==> config.mk <==
export PLATFORM = ihp-sg13g2
export DESIGN_NAME = nibble_sender
export DESIGN_NICKNAME = d
export VERILOG_FILES = /design/src/rtl/nibble_tx_pkg.sv /design/src/rtl/hs_timer.sv /design/src/rtl/nibble_sender.sv
export SDC_FILE = /design/constraint.sdc
export NUM_CORES = 1
export LEC_CHECK = 0
export BUFFER_PORTS_ARGS = -buffer_cell sg13g2_buf_2
export CAP_MARGIN = 40
export CORE_ASPECT_RATIO = 2
export CORE_UTILIZATION = 60
export CTS_CLUSTER_SIZE = 8
export DETAILED_ROUTE_END_ITERATION = 16
export PLACE_DENSITY = 0.93
export SLEW_MARGIN = 0
export SYNTH_ARGS = -nofsm -noshare
export SYNTH_HDL_FRONTEND = slang
export SYNTH_HIERARCHICAL = 1
export SYNTH_SLANG_ARGS = --single-unit
==> constraint.sdc <==
create_clock -name clk -period 4.36 [get_ports clk]
set_input_delay 0.218 -clock clk [delete_from_list [all_inputs] [get_ports clk]]
set_output_delay 0.218 -clock clk [all_outputs]
set_load 0.01 [all_outputs]
==> src/rtl/nibble_tx_pkg.sv <==
// Shared definitions for the nibble sender: FSM state encoding, nibble
// width, default timing constants and a nibble-count helper.
package nibble_tx_pkg;

  typedef enum logic [2:0] {
    IDLE    = 3'd0,
    SEND    = 3'd1,
    RELEASE = 3'd2,
    GAP     = 3'd3,
    ERROR   = 3'd4
  } state_t;

  localparam int NIBBLE_W        = 4;
  localparam int DEF_ACK_TIMEOUT = 255;
  localparam int DEF_MAX_RETRY   = 3;
  localparam int DEF_GAP_CYCLES  = 2;

  // Number of nibbles carried by one word.
  function automatic int nibble_count(input int word_w);
    return word_w / NIBBLE_W;
  endfunction

endpackage

==> src/rtl/hs_timer.sv <==
// Saturating wait counter used for ack timeouts and inter-nibble gaps.
//   clk, reset : clock and asynchronous active-high reset
//   clr        : restart counting from zero (has priority over en)
//   en         : count one cycle
//   limit      : number of cycles to wait (0 means already expired)
//   expired    : the current cycle is the limit-th counted cycle
module hs_timer #(
  parameter int CNT_W = 16
) (
  input  logic             clk,
  input  logic             reset,
  input  logic             clr,
  input  logic             en,
  input  logic [CNT_W-1:0] limit,
  output logic             expired
);

  localparam logic [CNT_W-1:0] ONE = CNT_W'(1);

  logic [CNT_W-1:0] cnt;

  // cnt holds the number of cycles already completed, so the limit-th
  // cycle is the one where cnt == limit-1; the owner acts at its end.
  assign expired = (limit == '0) || (cnt >= limit - ONE);

  always_ff @(posedge clk or posedge reset) begin
    if (reset) begin
      cnt <= '0;
    end else if (clr) begin
      cnt <= '0;
    end else if (en && !expired) begin
      cnt <= cnt + ONE;
    end
  end

endmodule

==> src/rtl/nibble_sender.sv <==
// Sends each accepted word as WORD_W/4 nibbles, MSB nibble first, over a
// four-phase valid/ack handshake with ack timeout, bounded retry, sticky
// error flag and a completed-word counter.
//   clk, reset            : clock, asynchronous active-high reset
//   word_in, word_valid   : word from the acquisition side
//   word_ready            : sender idle and able to take a word
//   data_out, valid, ack  : nibble handshake to the receiver
//   busy                  : a word is in flight
//   word_done             : one-cycle pulse after the last nibble is released
//   err, clr_err          : sticky abort flag and its clear
//   words_sent            : wrapping count of completed words
module nibble_sender
  import nibble_tx_pkg::*;
#(
  parameter int WORD_W      = 16,
  parameter int ACK_TIMEOUT = DEF_ACK_TIMEOUT,
  parameter int MAX_RETRY   = DEF_MAX_RETRY,
  parameter int GAP_CYCLES  = DEF_GAP_CYCLES
) (
  input  logic                clk,
  input  logic                reset,
  input  logic [WORD_W-1:0]   word_in,
  input  logic                word_valid,
  output logic                word_ready,
  output logic [NIBBLE_W-1:0] data_out,
  output logic                valid,
  input  logic                ack,
  output logic                busy,
  output logic                word_done,
  output logic                err,
  input  logic                clr_err,
  output logic [15:0]         words_sent
);

  localparam int N       = nibble_count(WORD_W);
  localparam int IDX_W   = (N > 1) ? $clog2(N) : 1;
  localparam int RETRY_W = $clog2(MAX_RETRY + 2);

  localparam logic [15:0]        ACK_LIM   = 16'(ACK_TIMEOUT);
  localparam logic [15:0]        GAP_LIM   = 16'(GAP_CYCLES);
  localparam logic [IDX_W-1:0]   LAST_IDX  = IDX_W'(N - 1);
  localparam logic [IDX_W-1:0]   IDX_ONE   = IDX_W'(1);
  localparam logic [RETRY_W-1:0] RETRY_ONE = RETRY_W'(1);

  state_t              state;
  logic [WORD_W-1:0]   shreg;
  logic [WORD_W-1:0]   shreg_nxt;
  logic [IDX_W-1:0]    nib_idx;
  logic [RETRY_W-1:0]  retry_cnt;
  logic                retry_pend;
  logic                last_try;
  logic                tmr_clr;
  logic                tmr_en;
  logic                tmr_exp;
  logic [15:0]         tmr_limit;

  assign shreg_nxt = shreg << NIBBLE_W;

  // The timeout that fires now is the one that uses up the last retry.
  assign last_try = (32'(retry_cnt) + 32'd1) >= 32'(MAX_RETRY);

  // One timer serves both the ack waits and the gap; it is restarted on
  // every cycle that leaves its state so each state starts from zero.
  assign tmr_limit = (state == GAP) ? GAP_LIM : ACK_LIM;
  assign tmr_en    = (state == SEND) || (state == RELEASE) || (state == GAP);

  always_comb begin
    tmr_clr = 1'b1;
    case (state)
      SEND:    tmr_clr = ack || tmr_exp;
      RELEASE: tmr_clr = !ack || tmr_exp;
      GAP:     tmr_clr = tmr_exp;
      default: tmr_clr = 1'b1;
    endcase
  end

  hs_timer #(
    .CNT_W (16)
  ) u_timer (
    .clk     (clk),
    .reset   (reset),
    .clr     (tmr_clr),
    .en      (tmr_en),
    .limit   (tmr_limit),
    .expired (tmr_exp)
  );

  always_ff @(posedge clk or posedge reset) begin
    if (reset) begin
      state      <= IDLE;
      shreg      <= '0;
      nib_idx    <= '0;
      retry_cnt  <= '0;
      retry_pend <= 1'b0;
      word_ready <= 1'b1;
      data_out   <= '0;
      valid      <= 1'b0;
      busy       <= 1'b0;
      word_done  <= 1'b0;
      err        <= 1'b0;
      words_sent <= '0;
    end else begin
      word_done <= 1'b0;
      // A new error below overrides this clear in the same cycle.
      if (clr_err) err <= 1'b0;

      case (state)
        IDLE: begin
          if (word_valid) begin
            shreg      <= word_in;
            data_out   <= word_in[WORD_W-1 -: NIBBLE_W];
            nib_idx    <= LAST_IDX;
            retry_cnt  <= '0;
            retry_pend <= 1'b0;
            valid      <= 1'b1;
            busy       <= 1'b1;
            word_ready <= 1'b0;
            state      <= SEND;
          end
        end

        SEND: begin
          if (ack) begin
            valid <= 1'b0;
            state <= RELEASE;
          end else if (tmr_exp) begin
            valid <= 1'b0;
            if (last_try) begin
              err      <= 1'b1;
              data_out <= '0;
              shreg    <= '0;
              state    <= ERROR;
            end else begin
              retry_cnt  <= retry_cnt + RETRY_ONE;
              retry_pend <= 1'b1;
              state      <= GAP;
            end
          end
        end

        RELEASE: begin
          if (!ack) begin
            state <= GAP;
          end else if (tmr_exp) begin
            err      <= 1'b1;
            data_out <= '0;
            shreg    <= '0;
            state    <= ERROR;
          end
        end

        GAP: begin
          if (tmr_exp) begin
            if (retry_pend) begin
              // Resend the same nibble; data_out was never changed.
              retry_pend <= 1'b0;
              valid      <= 1'b1;
              state      <= SEND;
            end else if (nib_idx != '0) begin
              nib_idx   <= nib_idx - IDX_ONE;
              shreg     <= shreg_nxt;
              data_out  <= shreg_nxt[WORD_W-1 -: NIBBLE_W];
              retry_cnt <= '0;
              valid     <= 1'b1;
              state     <= SEND;
            end else begin
              word_done  <= 1'b1;
              words_sent <= words_sent + 16'd1;
              busy       <= 1'b0;
              word_ready <= 1'b1;
              state      <= IDLE;
            end
          end
        end

        ERROR: begin
          busy       <= 1'b0;
          word_ready <= 1'b1;
          state      <= IDLE;
        end

        default: begin
          state <= IDLE;
        end
      endcase
    end
  end

endmodule
==> results of run 1 <==
[synth_stat cells (all sizes together)]
library cell  number  share of area (%)
dfrbpq            62                 43
inv               41                3.2
o21ai             35                4.5
nor2              33                3.5
nand2             31                3.3
mux2              25                6.5
a21oi             20                3.1
xnor2             19                3.9
buf               17                3.0
a22oi             15                2.3
nand3             14                1.8
nor3              14                1.9
or3               14                2.5
and2              12                1.6
nand2b            12                1.6
nand4             12                1.9
nor2b             10                1.3
nor4              10                2.3
a221oi             9                1.9
or2                7               0.91
a21o               5               0.91
and3               5               0.91
and4               5                1.0
or4                5                1.0
xor2               5                1.0
nand3b             3               0.54
tiehi              1               0.10
tielo              1               0.10
[stage by stage]
stage	instance area [um2]	setup WS, ps	hold slack [ps]	util (%)	total power (uW)
finish	8448	962.0	166.3	73.67	2265
global route	8448	677.9	159.7	73.67	2349
CTS	8448	1016	141.5	73.67	2257
detailed placement	7688	1135	281.9	67.04	1475
global placement	7688	1333	271.0	67.04	1443
floorplan	7225	1768	265.4	-	1359
[power by group through the flow]
stage               registers (uW)  logic, uW  clock network [uW]
floorplan                      931        428                   0
CTS                            940        556                 761
detailed placement             944        532                   0
global placement               938        505                   0
finish                         941        565                 758
global route                   948        617                 784
[flip-flops by register name, indices dropped and copies added (netlist names)]
signal / flops
retry_cnt: 3
err: 1
word_done: 1
data_out: 4
state: 3
nib_idx: 2
shreg: 12
retry_pend: 1
word_ready: 1
u_timer/cnt: 16
busy: 1
valid: 1
words_sent: 16
[routing by layer]
metal   vias to the layer above  wire, um  share of wire (%)
Metal1                     1801         -                  -
Metal2                     1786      8998                 57
Metal3                      295      4875                 31
Metal4                        5      1902                 12
Metal5                        -        23               0.15
[cell families after synthesis]
logic type             after synthesis
AND/OR/NAND/NOR                    187
AO/OA/AOI/OAI                       84
flip-flops                          62
buffers and inverters               58
multiplexers                        25
XOR/XNOR                            24
other                                2
[area by class of cell]
class / count / area (um2) / area share (%)
multi-input combinational: 320 / 3514 / 41.60
timing repair buffer: 81 / 669.5 / 7.925
sequential: 62 / 3037 / 35.95
clock buffer: 17 / 749.3 / 8.870
tie: 33 / 239.5 / 2.835
inverter: 41 / 226.8 / 2.685
clock inverter: 2 / 10.89 / 0.1289
[critical path: stages (launching register included)]
cell,delay [ps]
dfrbpq_1,260
nand2_2,110
nor2_2,180
inv_2,70
buf_1,130
buf_1,140
buf_1,140
nor2_1,110
mux2_1,120
a221oi_1,80
a221oi_1,170
o21ai_1,90
a221oi_1,370
nor2b_1,200
o21ai_1,130
nor4_2,310
buf_1,220
buf_1,240
mux2_1,210
[path summary, 6_finish.rpt]
path / depth (start not counted) / to / slack [ps]
setup / recovery: 18 / data_out[1] / 960
hold / removal: 3 / err / 170
setup reg to reg: 18 / data_out[1] / 960
hold reg to reg: 1 / words_sent[15] / 300
max in group asynchronous: 6 / data_out[3] / 3220
min in group asynchronous: 2 / word_done / 180
==> impl_metrics.toml, run 1 <==
[placement]
dp_hpwl_um = 11320
dp.cells = 537
port_buffers = 45
gp_congestion = 0.5202

[clock_tree]
cts-root-buf = "buf_8"
cts_inserted_buffers = 17
postCtsHoldBufs = 0
postCtsSetupBuffers = 0
cts_buffer_depth = 2
h-tree-depth = 4
cts_resized = 0
worstSkewPairLatency_ps = 290
clkSinkCount = 62
clk_pin_slew_worst_paths_ps = 30
cts_tree = "built"

[synthesis]
yosys.area_share.simple_pct = 26.05
syn_area_um2 = 7000
synth.area.mux_share_pct = 6.481
synth-xor-area-share_pct = 4.977
synth_warnings = 4
synthCells = 442
ys_types = 37
ys_seq_area_share_pct = 43.39
ys_ff_latch = 62
synth.avg_cell_area_um2 = 15.84
synth_comb_area_leader = "simple AND/OR/NAND/NOR gates"
synth-compound-area-share_pct = 12.69

[hold_path]
hold_path_class = "in2reg"
min-delay-start = "clr_err"

[floorplan]
start_util_pct = 61.04
io_pins = 46
core-area_um2 = 11470
die-height_um = 187.8
die_w_um = 111.4
tap_cells = 0
row_count = 40
die_area_um2 = 20910

[grt]
antenna_found_initial = 0
grt-ovfl-total = 0
track_usage_pct = 10.79
grt_start_max_net_pins = 17
busiest_layer = "Metal2"
use_metal4_pct = 1.968
grt_pass1_vias = 3520
grt_pass1_wl_um = 24880
globalRoutemetal3Util_pct = 11.36
grtUsagemetal2_pct = 32.58

[timing]
relSlewSlack_pct = 83.25
max_clock_freq_mhz = 294.3
period_needed_ps = 3398
slew_viol_final = 0
finalHoldViolCount = 0
setup_viol = 0
drv_fanout = 1
fin_skew_ps = 6.399
period_share_pct = 77.94
worstMarginPinSlew_ps = 420.1
fin_setup_tns_ps = 0
grt_setup_unrepaired = "false"

[cells_and_area]
diodes = 0
layout-drive-gt1-share_pct = 14.03
nets = 577
final_cell_mix = "dfrbpq_1, buf_2, inv_1"
final_common_cell = "dfrbpq_1"
fill_cells = 441
instances_no_fill = 556
syn2layout_area_growth_pct = 20.68

[pwr]
p_leak_uw = 0.2596
swShare_pct = 25.83
pwr_density_cell_nw_per_um2 = 268.1
power_frac_clock_pct = 33.5
power_switching_uw = 584.9
ir_worst_vdd_uv = 4335
pwr-share-seq_pct = 41.6
p_comb_share_pct = 25.0
p_int_uw = 1679

[worst_setup_path]
worstPathArrival_ps = 3570
crit_path_start = "state[0]"
reg2reg_from = "state[0]"
endpoint_kind = "register"
critPathRequiredTime_ps = 4530
crit_fanout = 8
critical_path_class = "reg2reg"
crit_path_start_kind = "register"

[flow_run]
cap_violations = 0

[detailed_routing]
via_per_inst = 6.991
ant_nets = 0
via_count = 3887
wl_per_cell_um = 28.42
dr.pass1.iters = 5
drc = 0
drtIter0Drc = 449
wl_um = 15800

[outcome]
outcome = "finished, violations left"
violations = "max-fanout violations"
(Power assumes the default switching activity.)
==> inputs of run 2 (changes only) <==
CORE_UTILIZATION = 54   (was 60)
PLACE_DENSITY = 0.89   (was 0.93)
clock period = 3 ns   (was 4.36 ns; I/O delays follow)
==> run 2 against run 1 <==
- clock skew is essentially flat
- non-clock buffer count is 5 higher
- register-to-register slack worse by 720 ps
- final area is 0.54% higher
- routed wire length fell by 13%
- count of clock-buffer cells in the layout stayed put
- clock power up 44%
- first-iteration DRC count decreased by 27%
- global-route usage decreased by 2.3 points
- critical endpoint is now data_out[2]
- highest routed layer is now Metal4
- utilization fell by 6.9 points
- setup slack lost 720 ps
- cell count is 0.90% higher
- the run still ends with max-fanout violations unresolved
==> impl_metrics.toml, run 2 (synthesis gave the netlist of run 1 again) <==
[floorplan]
die_area_um2 = 22640
start_util_pct = 55.00
row_count = 42
die_w_um = 115.5
tap_cells = 0
io_pins = 46
die-height_um = 196.0
core-area_um2 = 12730

[clock_tree]
clkSinkCount = 62
cts_tree = "built"
cts_inserted_buffers = 17
cts_buffer_depth = 2
worstSkewPairLatency_ps = 290
h-tree-depth = 4
postCtsHoldBufs = 0
clk_pin_slew_worst_paths_ps = 30
cts-root-buf = "buf_8"

[placement]
dp.cells = 536
dp_hpwl_um = 10670
gp_congestion = 0.5115
place_ws_ps = 250.8
port_buffers = 45

[worst_setup_path]
crit_family = "simple AND/OR/NAND/NOR gates"
worst-path-buf-inv = 4
endpoint_kind = "register"
crit_fanout = 8
critPathRequiredTime_ps = 3170
crit_path_start_kind = "register"
critical_path_class = "reg2reg"
cpPeakStageDelay_ps = 340
cp_common_cell = "a221oi_1"
cpMaxStageDelayCell = "nor4_2"
worst-path-stages = 16
crit_chain = "nand2_2, nor2_2, inv_2, buf_1, buf_1, nor2_1, mux2_1, a221oi_1, a221oi_1, o21ai_1, a221oi_1, nor2b_1, o21ai_1, nor4_2, buf_2, mux2_1"
r2r_cells = 16
worstPathArrival_ps = 2920

[cells_and_area]
syn2layout_area_growth_pct = 21.33
nets = 582
final_cell_mix = "dfrbpq_1, buf_2, inv_1"
final_common_cell = "dfrbpq_1"
multi_input_area_um2 = 3518
fill_cells = 620
utilization_pct = 66.74
layout-drive-gt1-share_pct = 14.62
seq_area_um2 = 3037
largestRegisters = "u_timer/cnt (16), words_sent (16), shreg (12)"
diodes = 0
instances_no_fill = 561

[detailed_routing]
wl_um = 13720
drtIter0Drc = 328
dr.pass1.iters = 5
wl_metal2_um = 8065
via_count = 3606
ant_nets = 0
drc = 0
dr_wl_metal4_um = 1205
wl_metal3_um = 4446
top_layer = "Metal4"
wl_per_cell_um = 24.45
via_per_inst = 6.428

[timing]
max_clock_freq_mhz = 362.7
period_needed_ps = 2757
finalHoldViolCount = 0
period_share_pct = 91.90
drv_fanout = 1
slew_viol_final = 0
relSlewSlack_pct = 85.92
grt_setup_unrepaired = "false"
layout_setup_ws_ps = 243.1
fin_setup_tns_ps = 0
setup_viol = 0
worstMarginPinSlew_ps = 353.2
fin_skew_ps = 6.416

[pwr]
ir_worst_vdd_uv = 6032
p_leak_uw = 0.3194
pwr_density_cell_nw_per_um2 = 383.9

[grt]
grt-ovfl-total = 0
antenna_found_initial = 0
track_usage_pct = 8.515
grt_start_max_net_pins = 17
grt_pass1_vias = 3293
grt_pass1_wl_um = 21510

[hold_path]
hold_path_class = "in2reg"
worst_hold_path.num_cells = 3

[outcome]
violations = "max-fanout violations"
outcome = "finished, violations left"

[flow_run]
cap_violations = 0
## run 2: repair_timing
| item | in CTS | in global routing |
|---|---|---|
| setup buffers | 0 | 6 |
| gates resized for setup | 0 | 3 |
| endpoints found under the setup margin | 0 | 7 |
## run 2: layout make-up
class | count | area share (%)
Inverter | 41 | 2.670
Sequential cell | 62 | 35.76
Clock inverter | 2 | 0.1282
Multi-Input combinational cell | 320 | 41.42
Tie cell | 33 | 2.820
Timing Repair Buffer | 86 | 8.374
Clock buffer | 17 | 8.823
## run 2: per-stage QoR
step	hold slack, ps	instance area, um2	total power, uW
after floorplan	265.4	7225	1976
after global placement	270.9	7682	2107
after detailed placement	273.5	7682	2149
after CTS	54.42	8442	3239
after global routing	48.88	8493	3390
final	77.32	8493	3260
## run 2: final timing paths
| kind | startpoint | end | slack [ps] |
|---|---|---|---|
| max in group asynchronous | reset | retry_pend | 2110 |
| hold reg to reg | words_sent[10] | words_sent[10] | 290 |
| setup / recovery | state[0] | data_out[2] | 240 |
| setup reg to reg | state[0] | data_out[2] | 240 |
| hold / removal | clr_err | err | 80 |
| min in group asynchronous | reset | u_timer/cnt[14] | 150 |
## run 2: worst min-delay path, stage by stage
cell	delay [ps]
buf_2	50
nand2b_1	70
nand2b_1	60
## run 2: metal layers
layer	vias to the layer above	global-route usage (%)
Metal5	-	0
Metal3	181	9.319
Metal1	1809	-
Metal2	1616	26.52
Metal4	0	0.7095
## run 2: report_power, final
part | total (uW) | switching (uW) | internal (uW)
Clock | 1090 | 288 | 797
Sequential | 1370 | 71.9 | 1290
Combinational | 808 | 446 | 361
==> inputs of run 3 (changes only) <==
HOLD_SLACK_MARGIN = 0.06   (was unset)
SETUP_SLACK_MARGIN = 0.5   (was unset)
==> run 3 against run 2 <==
- the flow still finishes with violations (max-fanout violations)
- first-iteration DRC count increased by 7.0%
- critical path depth up 1
- setup slack better by 260 ps
- hold slack improved by 11 ps
- final area up 4.4%
- clock skew shrank 2.1 ps
- register-to-register slack improved by 260 ps
- critical path type unchanged
==> impl_metrics.toml, run 3 (synthesis gave the netlist of run 1 again) <==
[worst_setup_path]
critical_path_class = "reg2reg"
crit_chain = "nand2_2, nor2_2, inv_8, buf_4, a221oi_1, nor4_2, nand2b_1, a221oi_1, o21ai_1, a221oi_1, buf_2, buf_8, nor2b_2, a21oi_2, or4_1, or2_1, o21ai_1"
cpMaxStageDelayCell = "or4_1"
worstPathArrival_ps = 2650
critPathRequiredTime_ps = 3150
cpPeakStageDelay_ps = 310
worst-path-buf-inv = 4
endpoint_kind = "register"
reg2reg_from = "state[1]"
rr_endpoint = "retry_cnt[0]"
cp_common_cell = "a221oi_1"
crit_fanout = 7
r2r_cells = 17
crit_family = "simple AND/OR/NAND/NOR gates"
crit_path_start_kind = "register"
rrSetupSlack_ps = 510
crit_path_start = "state[1]"

[cells_and_area]
final_common_cell = "buf_1"
layout-drive-gt1-share_pct = 17.17
final_cell_area_um2 = 8865
largestRegisters = "u_timer/cnt (16), words_sent (16), shreg (12)"
syn2layout_area_growth_pct = 26.65
nets = 603
final_cell_mix = "buf_1, dfrbpq_1, buf_2"
fill_cells = 556
diodes = 0

[hold_path]
hold_path_class = "in2async"

[timing]
period_needed_ps = 2494
relSlewSlack_pct = 87.52
grt_setup_unrepaired = "true"
drv_fanout = 1
slew_viol_final = 0
worstMarginPinSlew_ps = 312.9
setup_viol = 0
max_clock_freq_mhz = 401.0
fin_skew_ps = 4.285
period_share_pct = 83.13
finalHoldViolCount = 0
fin_setup_tns_ps = 0

[clock_tree]
cts_inserted_buffers = 17
clk_pin_slew_worst_paths_ps = 30
cts_tree = "built"
cts_buffer_depth = 2
cts-root-buf = "buf_8"
h-tree-depth = 4
clkSinkCount = 62
worstSkewPairLatency_ps = 290

[detailed_routing]
wl_um = 15580
drtIter0Drc = 351
drc = 0
via_per_inst = 6.500
wl_per_cell_um = 26.23
via_count = 3861
ant_nets = 0
dr.pass1.iters = 5

[floorplan]
tap_cells = 0
die-height_um = 196.0
core-area_um2 = 12730
row_count = 42
die_w_um = 115.5
io_pins = 46
start_util_pct = 55.00
die_area_um2 = 22640

[placement]
port_buffers = 45
dp_hpwl_um = 10710
place_area_um2 = 7695
gp_congestion = 0.5029

[grt]
grt_start_max_net_pins = 17
antenna_found_initial = 0
track_usage_pct = 8.939
grt_pass1_wl_um = 22640
grt_pass1_vias = 3482
grt-ovfl-total = 0

[pwr]
p_leak_uw = 0.3120
pwr_density_cell_nw_per_um2 = 391.3
ir_worst_vdd_uv = 6126

[outcome]
violations = "max-fanout violations"
outcome = "finished, violations left"

[flow_run]
cap_violations = 0
[run 3: cell types whose count changed in the layout (fill, tap and decap cells not counted), sizes merged]
cell and change:
buf +32, dlygate4sd3 +1
[run 3: per-stage QoR]
| stage | hold WS [ps] | total power (uW) | utilization [%] | setup WS (ps) | std cells |
|---|---|---|---|---|---|
| 2_1_floorplan | 265.4 | 1984 | - | 502.9 | 473 |
| 3_3_place_gp | 276.7 | 2108 | 60.46 | 342.1 | 536 |
| 3_5_place_dp | 282.4 | 2150 | 60.46 | 187.0 | 536 |
| 4_1_cts | 75.11 | 3324 | 67.45 | 505.1 | 571 |
| 5_1_grt | 78.26 | 3597 | 69.66 | 396.4 | 594 |
| 6_report | 88.11 | 3469 | 69.66 | 506.1 | 594 |
[run 3: routing by layer]
metal,wire [um],GRT usage [%]
Metal4,1700,1.607
Metal2,8943,26.40
Metal5,12,0
Metal3,4925,10.22
[run 3: how the worst max path moves through the flow]
| stage | to | cells past startpoint |
|---|---|---|
| global route | retry_cnt[1] | 18 |
| global placement | words_sent[10] | 16 |
| detailed placement | words_sent[10] | 16 |
| finish | retry_cnt[0] | 17 |
| floorplan | shreg[4] | 17 |
| CTS | nib_idx[0] | 17 |
[run 3: worst register-to-register path, stage by stage (launching register included)]
cell	delay [ps]
dfrbpq_2	220
nand2_2	90
nor2_2	150
inv_8	50
buf_4	90
a221oi_1	180
nor4_2	90
nand2b_1	90
a221oi_1	140
o21ai_1	100
a221oi_1	150
buf_2	140
buf_8	90
nor2b_2	120
a21oi_2	80
or4_1	310
or2_1	180
o21ai_1	110
[run 3: where the power goes]
part,switching [uW],internal [uW]
sequential,78.3,1300
combinational,506,430
clock,314,843
total,898,2570
[run 3: area by class of cell]
type / count / area (um2) / share of cell area [%]
Timing Repair Buffer: 107 / 938.0 / 10.58
Sequential cell: 62 / 3041 / 34.30
Clock inverter: 2 / 10.89 / 0.1228
Clock buffer: 29 / 836.4 / 9.435
Tie cell: 33 / 239.5 / 2.702
Multi-Input combinational cell: 320 / 3560 / 40.16
Inverter: 41 / 239.5 / 2.702
[run 3: timing repair]
item | in CTS | in global routing
hold buffers | 1 | 0
setup buffers | 3 | 23
endpoints found under the hold margin | 1 | 0
gates resized for setup | 1 | 24
endpoints found under the setup margin | 45 | 47
pin swaps | 2 | 14
